$ cat config.mk
export PLATFORM = ihp-sg13g2
export DESIGN_NAME = alu_cmd_queue
export DESIGN_NICKNAME = d
export VERILOG_FILES = /design/src/rtl/alu_cmd_queue.sv
export SDC_FILE = /design/constraint.sdc
export NUM_CORES = 1
export LEC_CHECK = 0
export BUFFER_PORTS_ARGS = -buffer_cell sg13g2_buf_2
export CAP_MARGIN = 30
export CORE_MARGIN = 20
export CORE_UTILIZATION = 55
export CTS_CLUSTER_SIZE = 6
export DETAILED_ROUTE_END_ITERATION = 10
export PLACE_DENSITY = 0.8
export SYNTH_ARGS = -nofsm -noshare
export SYNTH_HDL_FRONTEND = slang
export SYNTH_SLANG_ARGS = --single-unit
$ cat constraint.sdc
create_clock -name clk -period 1.3 [get_ports clk]
set_input_delay 0.26 -clock clk [delete_from_list [all_inputs] [get_ports clk]]
set_output_delay 0.26 -clock clk [all_outputs]
set_load 0.05 [all_outputs]
$ cat src/rtl/alu_cmd_queue.sv
// alu_cmd_queue: command FIFO and result register around the combinational ALU stage.
//
// Commands {x, y, op} arrive over a valid/ready handshake and are queued in a DEPTH-entry
// FIFO. The head entry drives the ALU directly. The ALU result is captured into a result
// register that has its own valid/ready handshake.
//
// Optional feature: define ALU_CMD_QUEUE_DIV0_TRAP_EN to trap divide-by-zero. When an
// opcode 4'b0011 with y == 0 is captured, out_z is forced to 8'hFF and out_err is set.
// When the macro is undefined, out_err is tied to 0.
//
// Ports:
//   clk, rst_n                  clock and asynchronous active-low reset
//   in_valid/in_ready           command handshake
//   in_x, in_y, in_op           command operands and opcode
//   alu_x, alu_y, alu_op        head entry to the ALU (0 when the queue is empty)
//   alu_z                       combinational ALU result
//   out_valid/out_ready         result handshake
//   out_z, out_op, out_err      registered result, its opcode and the error flag
//   done_cnt                    saturating count of results handed downstream
module alu_cmd_queue #(
  parameter int unsigned DEPTH = 4,
  parameter int unsigned CNT_W = 16
) (
  input  logic             clk,
  input  logic             rst_n,
  input  logic             in_valid,
  output logic             in_ready,
  input  logic [3:0]       in_x,
  input  logic [3:0]       in_y,
  input  logic [3:0]       in_op,
  output logic [3:0]       alu_x,
  output logic [3:0]       alu_y,
  output logic [3:0]       alu_op,
  input  logic [7:0]       alu_z,
  output logic             out_valid,
  input  logic             out_ready,
  output logic [7:0]       out_z,
  output logic [3:0]       out_op,
  output logic             out_err,
  output logic [CNT_W-1:0] done_cnt
);

  localparam int unsigned PtrW = $clog2(DEPTH);
  localparam int unsigned CntW = PtrW + 1;
  localparam logic [CntW-1:0] Full = CntW'(DEPTH);

  logic [11:0]      mem_q [DEPTH];
  logic [PtrW-1:0]  wr_ptr_q, rd_ptr_q;
  logic [CntW-1:0]  count_q;
  logic             out_valid_q;
  logic [7:0]       out_z_q;
  logic [3:0]       out_op_q;
  logic [CNT_W-1:0] done_cnt_q;

  logic        not_empty, push, pop, handoff;
  logic [11:0] head;
  logic [7:0]  cap_z;

  // in_ready depends only on the registered count: a pop in the same cycle never frees a slot.
  assign in_ready  = (count_q != Full);
  assign not_empty = (count_q != '0);
  assign push      = in_valid && in_ready;
  // Capture whenever the result register is empty or being drained this cycle.
  assign pop       = not_empty && (!out_valid_q || out_ready);
  assign handoff   = out_valid_q && out_ready;

  assign head = not_empty ? mem_q[rd_ptr_q] : 12'h000;
  assign {alu_x, alu_y, alu_op} = head;

`ifdef ALU_CMD_QUEUE_DIV0_TRAP_EN
  logic cap_err;
  logic out_err_q;

  always_comb begin
    cap_z   = alu_z;
    cap_err = 1'b0;
    if (alu_op == 4'b0011 && alu_y == 4'h0) begin
      cap_z   = 8'hFF;
      cap_err = 1'b1;
    end
  end

  always_ff @(posedge clk or negedge rst_n) begin
    if (!rst_n) begin
      out_err_q <= 1'b0;
    end else if (pop) begin
      out_err_q <= cap_err;
    end
  end

  assign out_err = out_err_q;
`else
  assign cap_z   = alu_z;
  assign out_err = 1'b0;
`endif

  // Storage needs no reset: entries are only observed when count_q says they are valid.
  always_ff @(posedge clk) begin
    if (push) begin
      mem_q[wr_ptr_q] <= {in_x, in_y, in_op};
    end
  end

  always_ff @(posedge clk or negedge rst_n) begin
    if (!rst_n) begin
      wr_ptr_q    <= '0;
      rd_ptr_q    <= '0;
      count_q     <= '0;
      out_valid_q <= 1'b0;
      out_z_q     <= 8'h00;
      out_op_q    <= 4'h0;
      done_cnt_q  <= '0;
    end else begin
      if (push) begin
        wr_ptr_q <= wr_ptr_q + 1'b1;
      end
      if (pop) begin
        rd_ptr_q <= rd_ptr_q + 1'b1;
      end
      if (push && !pop) begin
        count_q <= count_q + 1'b1;
      end else if (pop && !push) begin
        count_q <= count_q - 1'b1;
      end

      if (pop) begin
        out_valid_q <= 1'b1;
        out_z_q     <= cap_z;
        out_op_q    <= alu_op;
      end else if (handoff) begin
        out_valid_q <= 1'b0;
      end

      if (handoff && (done_cnt_q != '1)) begin
        done_cnt_q <= done_cnt_q + 1'b1;
      end
    end
  end

  assign out_valid = out_valid_q;
  assign out_z     = out_z_q;
  assign out_op    = out_op_q;
  assign done_cnt  = done_cnt_q;

endmodule

==> summary.md, run 1 <==
* **run status** complete, but fails checks
* **violated checks** fanout limit, setup timing
* **Data arrival, critical path** 1.09 ns
* **number of iterations in the first detailed-routing pass** 4
* **static leakage** 0.291 uW
* **wire length per cell** 26.7 um
* **Detailed Route WL** 11700 um
* **xor-xnor portion of the synthesized cell area** 0.0166
* **num tapcells** 0
* **number of antenna violations at the first check in global routing** 0
* **area growth from synthesis to final layout** 24.5%
* **sequential power share** 0.466
* **number of library cell types mapped by synthesis** 32
* **number of routed nets with antenna violations** 0
* **setup total negative slack** -0.262 ns
* **dominant combinational cell family by area after synthesis** multiplexers
* **DIE WIDTH** 153 um
* **Power Density** 1390 nW/um^2
* **part of the Yosys area used for sequential elements** 0.589
* **1st-iter DRT viols** 120
* **top fanout value on the critical path** 6
* **area of the placeable core** 12300 sq um
* **TritonCTS Buffers** 17
* **CTS H-Tree Depth** 4
* **synthesized netlist cell count** 281
* **initial core utilization** 0.567
* **top-level port count** 67
* **Vias/cell** 5.76
* **maximum clock skew at final layout** 0.00410 ns
* **Worst slew margin** 0.898
* **vias** 2515
* **Clk pwr share** 0.135
* **cts hold-fix bufs** 0
* **count of inserted antenna diode cells** 0
* **net switching share of the total power** 0.289
* **RSZ-0062 raised after global routing** yes
* **fillers** 531
* **startpoint types** register
* **fraction of the mapped netlist area in simple logic gates** 0.0987
* **HPWL Detailed** 8740 um
* **number of slew-limit violations in the final report** 0
* **crit path time final** 1.35 ns
* **number of rows created at floorplan** 29
* **critical path start-end classification** reg -> out
* **per-instance average area after synthesis** 24.9 sq um
* **IO Port Bufs** 65
* **relative contribution of combinational cells to total power** 0.399
* **final estimated routing congestion in global placement** 0.519
* **number of cells on the worst hold path** 2
* **yosys warns** 1
* **number of global-route vias before repair** 2677
* **clock-pin slew on the worst setup and hold paths** 0.03 ns
* **Max VDD drop** 15500 uV
* **slew at the pin with the worst max-slew slack** 0.257 ns
* **Chip Height** 153 um
* **fraction of the mapped netlist area in compound gates** 0.0317
* **predominant post-synthesis flop cell** dfrbpq_1
* **overall fraction of global-route tracks in use** 0.0704
* **post-route insts no fill** 437
* **clock network latency to the later pin of the worst-skew pair** 0.34 ns
* **flip-flop and latch count after synthesis** 84
* **part of the cycle the worst path needs** 1.04
* **pins over their fanout limit** 1
* **smallest setup slack after layout** -0.0515 ns
* **total count of hold-check failures in the final report** 0
* **cell-internal power** 8580 uW
* **number of maximum-capacitance constraint violations** 0
* **Cell Area, Synth** 6980 sq um
* **clock tree root buffer cell** buf_4
* **r2r worst-path depth** 4
* **mux contribution to synthesized area** 0.234
* **net switching power** 3490 uW
* **Die Footprint** 23300 sq um
* **Sink Count** 84
* **hold crit path type** in -> reg
* **total DRC errors in the routed layout** 0
* **GRT overflow** 0
* **data required time at the worst endpoint** 1.04 ns
* **Finish-stage setup viols** 10
* **clock tree from TritonCTS** done
* **number of cells after detailed placement** 404
* **wire length of the first global-routing pass** 18400 um
* **maximum number of pins on one net before global-route repair** 17
* **endpoint class of the critical path** output pin
* **maximum count of clock buffers along a single path** 2
* **layout cell share with drive strength beyond 1** 0.261
* **max frequency** 0.740 GHz
* **number of nets in the layout** 451
## cell type report
class                           count  area, sq um  share of cell area
Clock buffer                       17          392              0.0451
Timing Repair Buffer               94         1030               0.118
Inverter                            6         32.7             0.00376
Tie cell                           49          356              0.0409
Clock inverter                     12         65.3             0.00751
Multi-Input combinational cell    175         2700               0.311
Sequential cell                    84         4120               0.474
## stage by stage
stage	util	cell area [sq um]	power (uW)	setup WS, ns	hold slack [ns]
2_1_floorplan	-	7350	8780	0.0123	0.299
3_3_place_gp	0.650	8010	9810	0.135	0.303
3_5_place_dp	0.650	8010	9890	0.111	0.305
4_1_cts	0.696	8570	11800	-0.0821	0.101
5_1_grt	0.706	8690	12600	-0.125	0.0849
6_report	0.706	8690	12100	-0.0515	0.114
## sequential cells by signal, indices dropped and copies added, names as in the netlist
register   cells
out_z          8
mem_q         48
count_q        3
out_valid      1
done_cnt      16
out_op         4
rd_ptr_q       2
wr_ptr_q       2
## cells by family (layout without fill, tap and decap cells)
logic type	after synthesis	after routing
compound gates	22	22
xor+xnor	8	8
buf+inv	20	129
flops	84	84
mux	77	77
other cells	2	49
simple gates	68	68
## worst max-delay path, cell delays in order, from the launching register on
cell and delay [ns]:
dfrbpq_2 0.20, buf_8 0.09, mux4_1 0.23, nor2b_2 0.14, buf_8 0.10
## placed cells by master (no fill, tap or decap), types with 10 or more instances in the layout
master / instances
inv_1: 18
buf_2: 57
mux2_1: 65
nand2_1: 10
nor2b_2: 11
buf_1: 20
buf_8: 29
tiehi: 48
dfrbpq_1: 82
mux4_1: 12
a21oi_1: 12
## synthesized netlist by cell type (4+ instances only)
| library cell | instances | share of area |
|---|---|---|
| dfrbpq_1 | 84 | 0.59 |
| mux2_1 | 65 | 0.17 |
| nor2b_1 | 17 | 0.022 |
| a21oi_1 | 12 | 0.016 |
| mux4_1 | 12 | 0.065 |
| nand2_1 | 10 | 0.010 |
| buf_2 | 6 | 0.0078 |
| inv_1 | 6 | 0.0047 |
| nor2_1 | 6 | 0.0062 |
| nor3_1 | 6 | 0.0078 |
| nand4_1 | 5 | 0.0078 |
| o21ai_1 | 5 | 0.0065 |
| xnor2_1 | 5 | 0.010 |
| buf_4 | 4 | 0.0083 |
| nor4_2 | 4 | 0.012 |
## final timing paths
kind / to / from / slack, ns
worst max-delay path: alu_op[3] / rd_ptr_q[0] / -0.05
min in group asynchronous: done_cnt[2] / rst_n / 0.16
worst max register to register: done_cnt[5] / done_cnt[7] / 0.12
worst min register to register: out_op[1] / out_op[1] / 0.32
worst min-delay path: out_z[1] / alu_z[1] / 0.11
max in group asynchronous: count_q[0] / rst_n / 0.83
## power groups by stage
stage	Sequential, uW	Combinational [uW]	Clock (uW)
floorplan	6000	2780	0
global placement	5620	4190	0
detailed placement	5660	4230	0
CTS	5630	4510	1660
global route	5730	5090	1780
finish	5620	4820	1630
## routing by layer
| metal | wire (um) | vias to the layer above | global-route usage |
|---|---|---|---|
| Metal1 | - | 1340 | - |
| Metal2 | 6400 | 1142 | 0.181 |
| Metal3 | 5090 | 33 | 0.108 |
| Metal4 | 187 | 0 | 0.00117 |
| Metal5 | 0 | - | 0 |
## what timing repair did
item                                   CTS  global route
setup endpoints to repair               12            12
pin swaps                                0             1
setup buffers                            2             2
endpoints found under the hold margin    0             0
resized for setup                       16            17
Power figures use the tool's default switching activity.
==> run 2, diff against run 1 <==
Settings changed: CAP_MARGIN 30 to unset, SKIP_LAST_GASP set to 1, TNS_END_PERCENT set to 1.
==> summary.md, run 2 (synthesis results as in run 1) <==
* **final cell area excluding filler cells** 8610 sq um, was 8690 sq um
* **commonest non-fill, non-tap cell in the layout** dfrbpq_1, unchanged
* **pins over their fanout limit** 1, unchanged
* **GRT overflow** 0, unchanged
* **number of antenna violations at the first check in global routing** 0, unchanged
* **vias** 2484, was 2515
* **num tapcells** 0, unchanged
* **layout cell share with drive strength beyond 1** 0.250, was 0.261
* **number of cells on the worst hold path** 2, unchanged
* **hold crit path type** in -> reg, unchanged
* **HPWL Detailed** 8910 um, was 8740 um
* **max frequency** 0.719 GHz, was 0.740 GHz
* **critical path start-end classification** reg -> out, unchanged
* **number of routed nets with antenna violations** 0, unchanged
* **total count of hold-check failures in the final report** 0, unchanged
* **Power Density** 1360 nW/um^2, was 1390 nW/um^2
* **static leakage** 0.294 uW, was 0.291 uW
* **maximum number of pins on one net before global-route repair** 17, unchanged
* **endpoint class of the critical path** output pin, unchanged
* **area of the multi-input gates** 2680 sq um, was 2700 sq um
* **wire length of the first global-routing pass** 18400 um, about the same
* **startpoint of the worst setup timing path** rd_ptr_q[0], unchanged
* **most frequent cells in the layout** dfrbpq_1 (82), mux2_1 (65), buf_2 (63), was dfrbpq_1 (82), mux2_1 (65), buf_2 (57)
* **clock tree root buffer cell** buf_4, unchanged
* **Sink Count** 84, unchanged
* **Chip Height** 153 um, unchanged
* **initial core utilization** 0.567, unchanged
* **part of the cycle the worst path needs** 1.07, was 1.04
* **area of all sequential standard cells** 4120 sq um, unchanged
* **slew at the pin with the worst max-slew slack** 0.258 ns, was 0.257 ns
* **number of iterations in the first detailed-routing pass** 4, unchanged
* **maximum count of clock buffers along a single path** 2, unchanged
* **clock network latency to the later pin of the worst-skew pair** 0.33 ns, was 0.34 ns
* **CTS H-Tree Depth** 4, unchanged
* **cts hold-fix bufs** 0, unchanged
* **Largest register FFs** 48, unchanged
* **r2r worst-path depth** 4, unchanged
* **Vias/cell** 5.70, was 5.76
* **Finish-stage setup viols** 12, was 10
* **number of slew-limit violations in the final report** 0, unchanged
* **CP peak stage delay** 0.26 ns, was 0.23 ns
* **top register by number of flip-flops** mem_q, unchanged
* **final estimated routing congestion in global placement** 0.510, was 0.519
* **worst path bufs/invs** 2, unchanged
* **Die Footprint** 23300 sq um, unchanged
* **Detailed Route WL** 11700 um, about the same
* **Data arrival, critical path** 1.13 ns, was 1.09 ns
* **data required time at the worst endpoint** 1.04 ns, about the same
* **smallest setup slack after layout** -0.0904 ns, was -0.0515 ns
* **startpoint of the lowest-slack register-to-register path** done_cnt[7], unchanged
* **total power after layout** 11700 uW, was 12100 uW
* **RSZ-0062 raised after global routing** yes, unchanged
* **clock-pin slew on the worst setup and hold paths** 0.03 ns, about the same
* **violated checks** fanout limit, setup timing, unchanged
* **Place WS** 0.0654 ns, was 0.111 ns
* **worst-path cell with the longest stage delay** dfrbpq_2, was mux4_1
* **area growth from synthesis to final layout** 23.3%, was 24.5%
* **number of maximum-capacitance constraint violations** 0, unchanged
* **cell chain of the critical path** buf_8, mux4_1, nor2b_2, buf_2, was buf_8, mux4_1, nor2b_2, buf_8
* **top fanout value on the critical path** 4, was 6
* **startpoint types** register, unchanged
* **run status** complete, but fails checks, unchanged
* **overall fraction of global-route tracks in use** 0.0701, was 0.0704
* **clock tree from TritonCTS** done, unchanged
* **TritonCTS Buffers** 17, unchanged
* **IO Port Bufs** 65, unchanged
* **1st-iter DRT viols** 115, was 120
* **Max VDD drop** 9880 uV, was 15500 uV
* **count of inserted antenna diode cells** 0, unchanged
* **area of the placeable core** 12300 sq um, unchanged
* **number of global-route vias before repair** 2703, was 2677
* **top-level port count** 67, unchanged
* **fillers** 541, was 531
* **number of nets in the layout** 450, was 451
* **Worst slew margin** 0.897, was 0.898
* **maximum clock skew at final layout** 0.00421 ns, was 0.00410 ns
* **Post-Place Cell Area** 8000 sq um, was 8010 sq um
* **wire length per cell** 26.8 um, was 26.7 um
* **number of rows created at floorplan** 29, unchanged
* **family with the most delay on the worst path** flip-flops, was multiplexers
* **total DRC errors in the routed layout** 0, unchanged
* **DIE WIDTH** 153 um, unchanged
* **crit path time final** 1.39 ns, was 1.35 ns
* **HP Start** alu_z[4], was alu_z[1]
* **Levels on crit path** 4, unchanged
==> run 2: changes by cell type in the layout (fill, tap and decap cells not counted) <==
cell / delta
nor2b_2: -7
buf_2: +6
buf_16: +1
buf_1: -3
nor2b_1: +7
buf_8: -7
buf_4: +2
==> run 2: final timing paths <==
check                                     to  slack [ns]
worst min-delay path                out_z[4]        0.12
worst min register to register      out_z[4]        0.32
min in group asynchronous       done_cnt[10]        0.18
max in group asynchronous         count_q[0]        0.79
worst max register to register   done_cnt[5]        0.12
worst max-delay path                alu_x[0]       -0.09
==> run 2: what timing repair did <==
action / CTS / global route
resized for setup: 16 / 9
setup buffers: 2 / 0
pin swaps: 0 / 1
endpoints found under the setup margin: 12 / 12
==> run 2: area by class of cell <==
cell class,count,share of cell area
multi-input combinational,175,0.311
tie,49,0.0413
clock inverter,12,0.00759
inverter,6,0.00379
timing repair buffer,93,0.113
sequential,84,0.478
clock buffer,17,0.0455
==> run 2: worst register-to-register path, delay by kind of cell (launching register included) <==
family,cells,stage delay (ns)
simple gates,3,0.68
flops,1,0.23
compound gates,1,0.13
==> run 2: stage by stage <==
stage          hold slack [ns]   util  setup TNS, ns  cells
2_1_floorplan            0.299      -        -0.0964    328
3_3_place_gp             0.300  0.649              0    405
3_5_place_dp             0.309  0.649              0    405
4_1_cts                  0.110  0.693          -1.11    436
5_1_grt                 0.0860  0.699          -1.56    436
6_report                 0.119  0.699         -0.854    436
==> run 2: routing by layer <==
metal | vias up | routed length (um) | global-route usage
Metal5 | - | 3 | 0
Metal1 | 1344 | - | -
Metal4 | 2 | 108 | 0
Metal2 | 1108 | 6600 | 0.183
Metal3 | 30 | 4970 | 0.107
==> run 2: power by group <==
group / switching (uW) / internal (uW) / total, uW
sequential: 547 / 5120 / 5670
combinational: 2210 / 2200 / 4410
clock: 660 / 954 / 1610
total: 3420 / 8270 / 11700
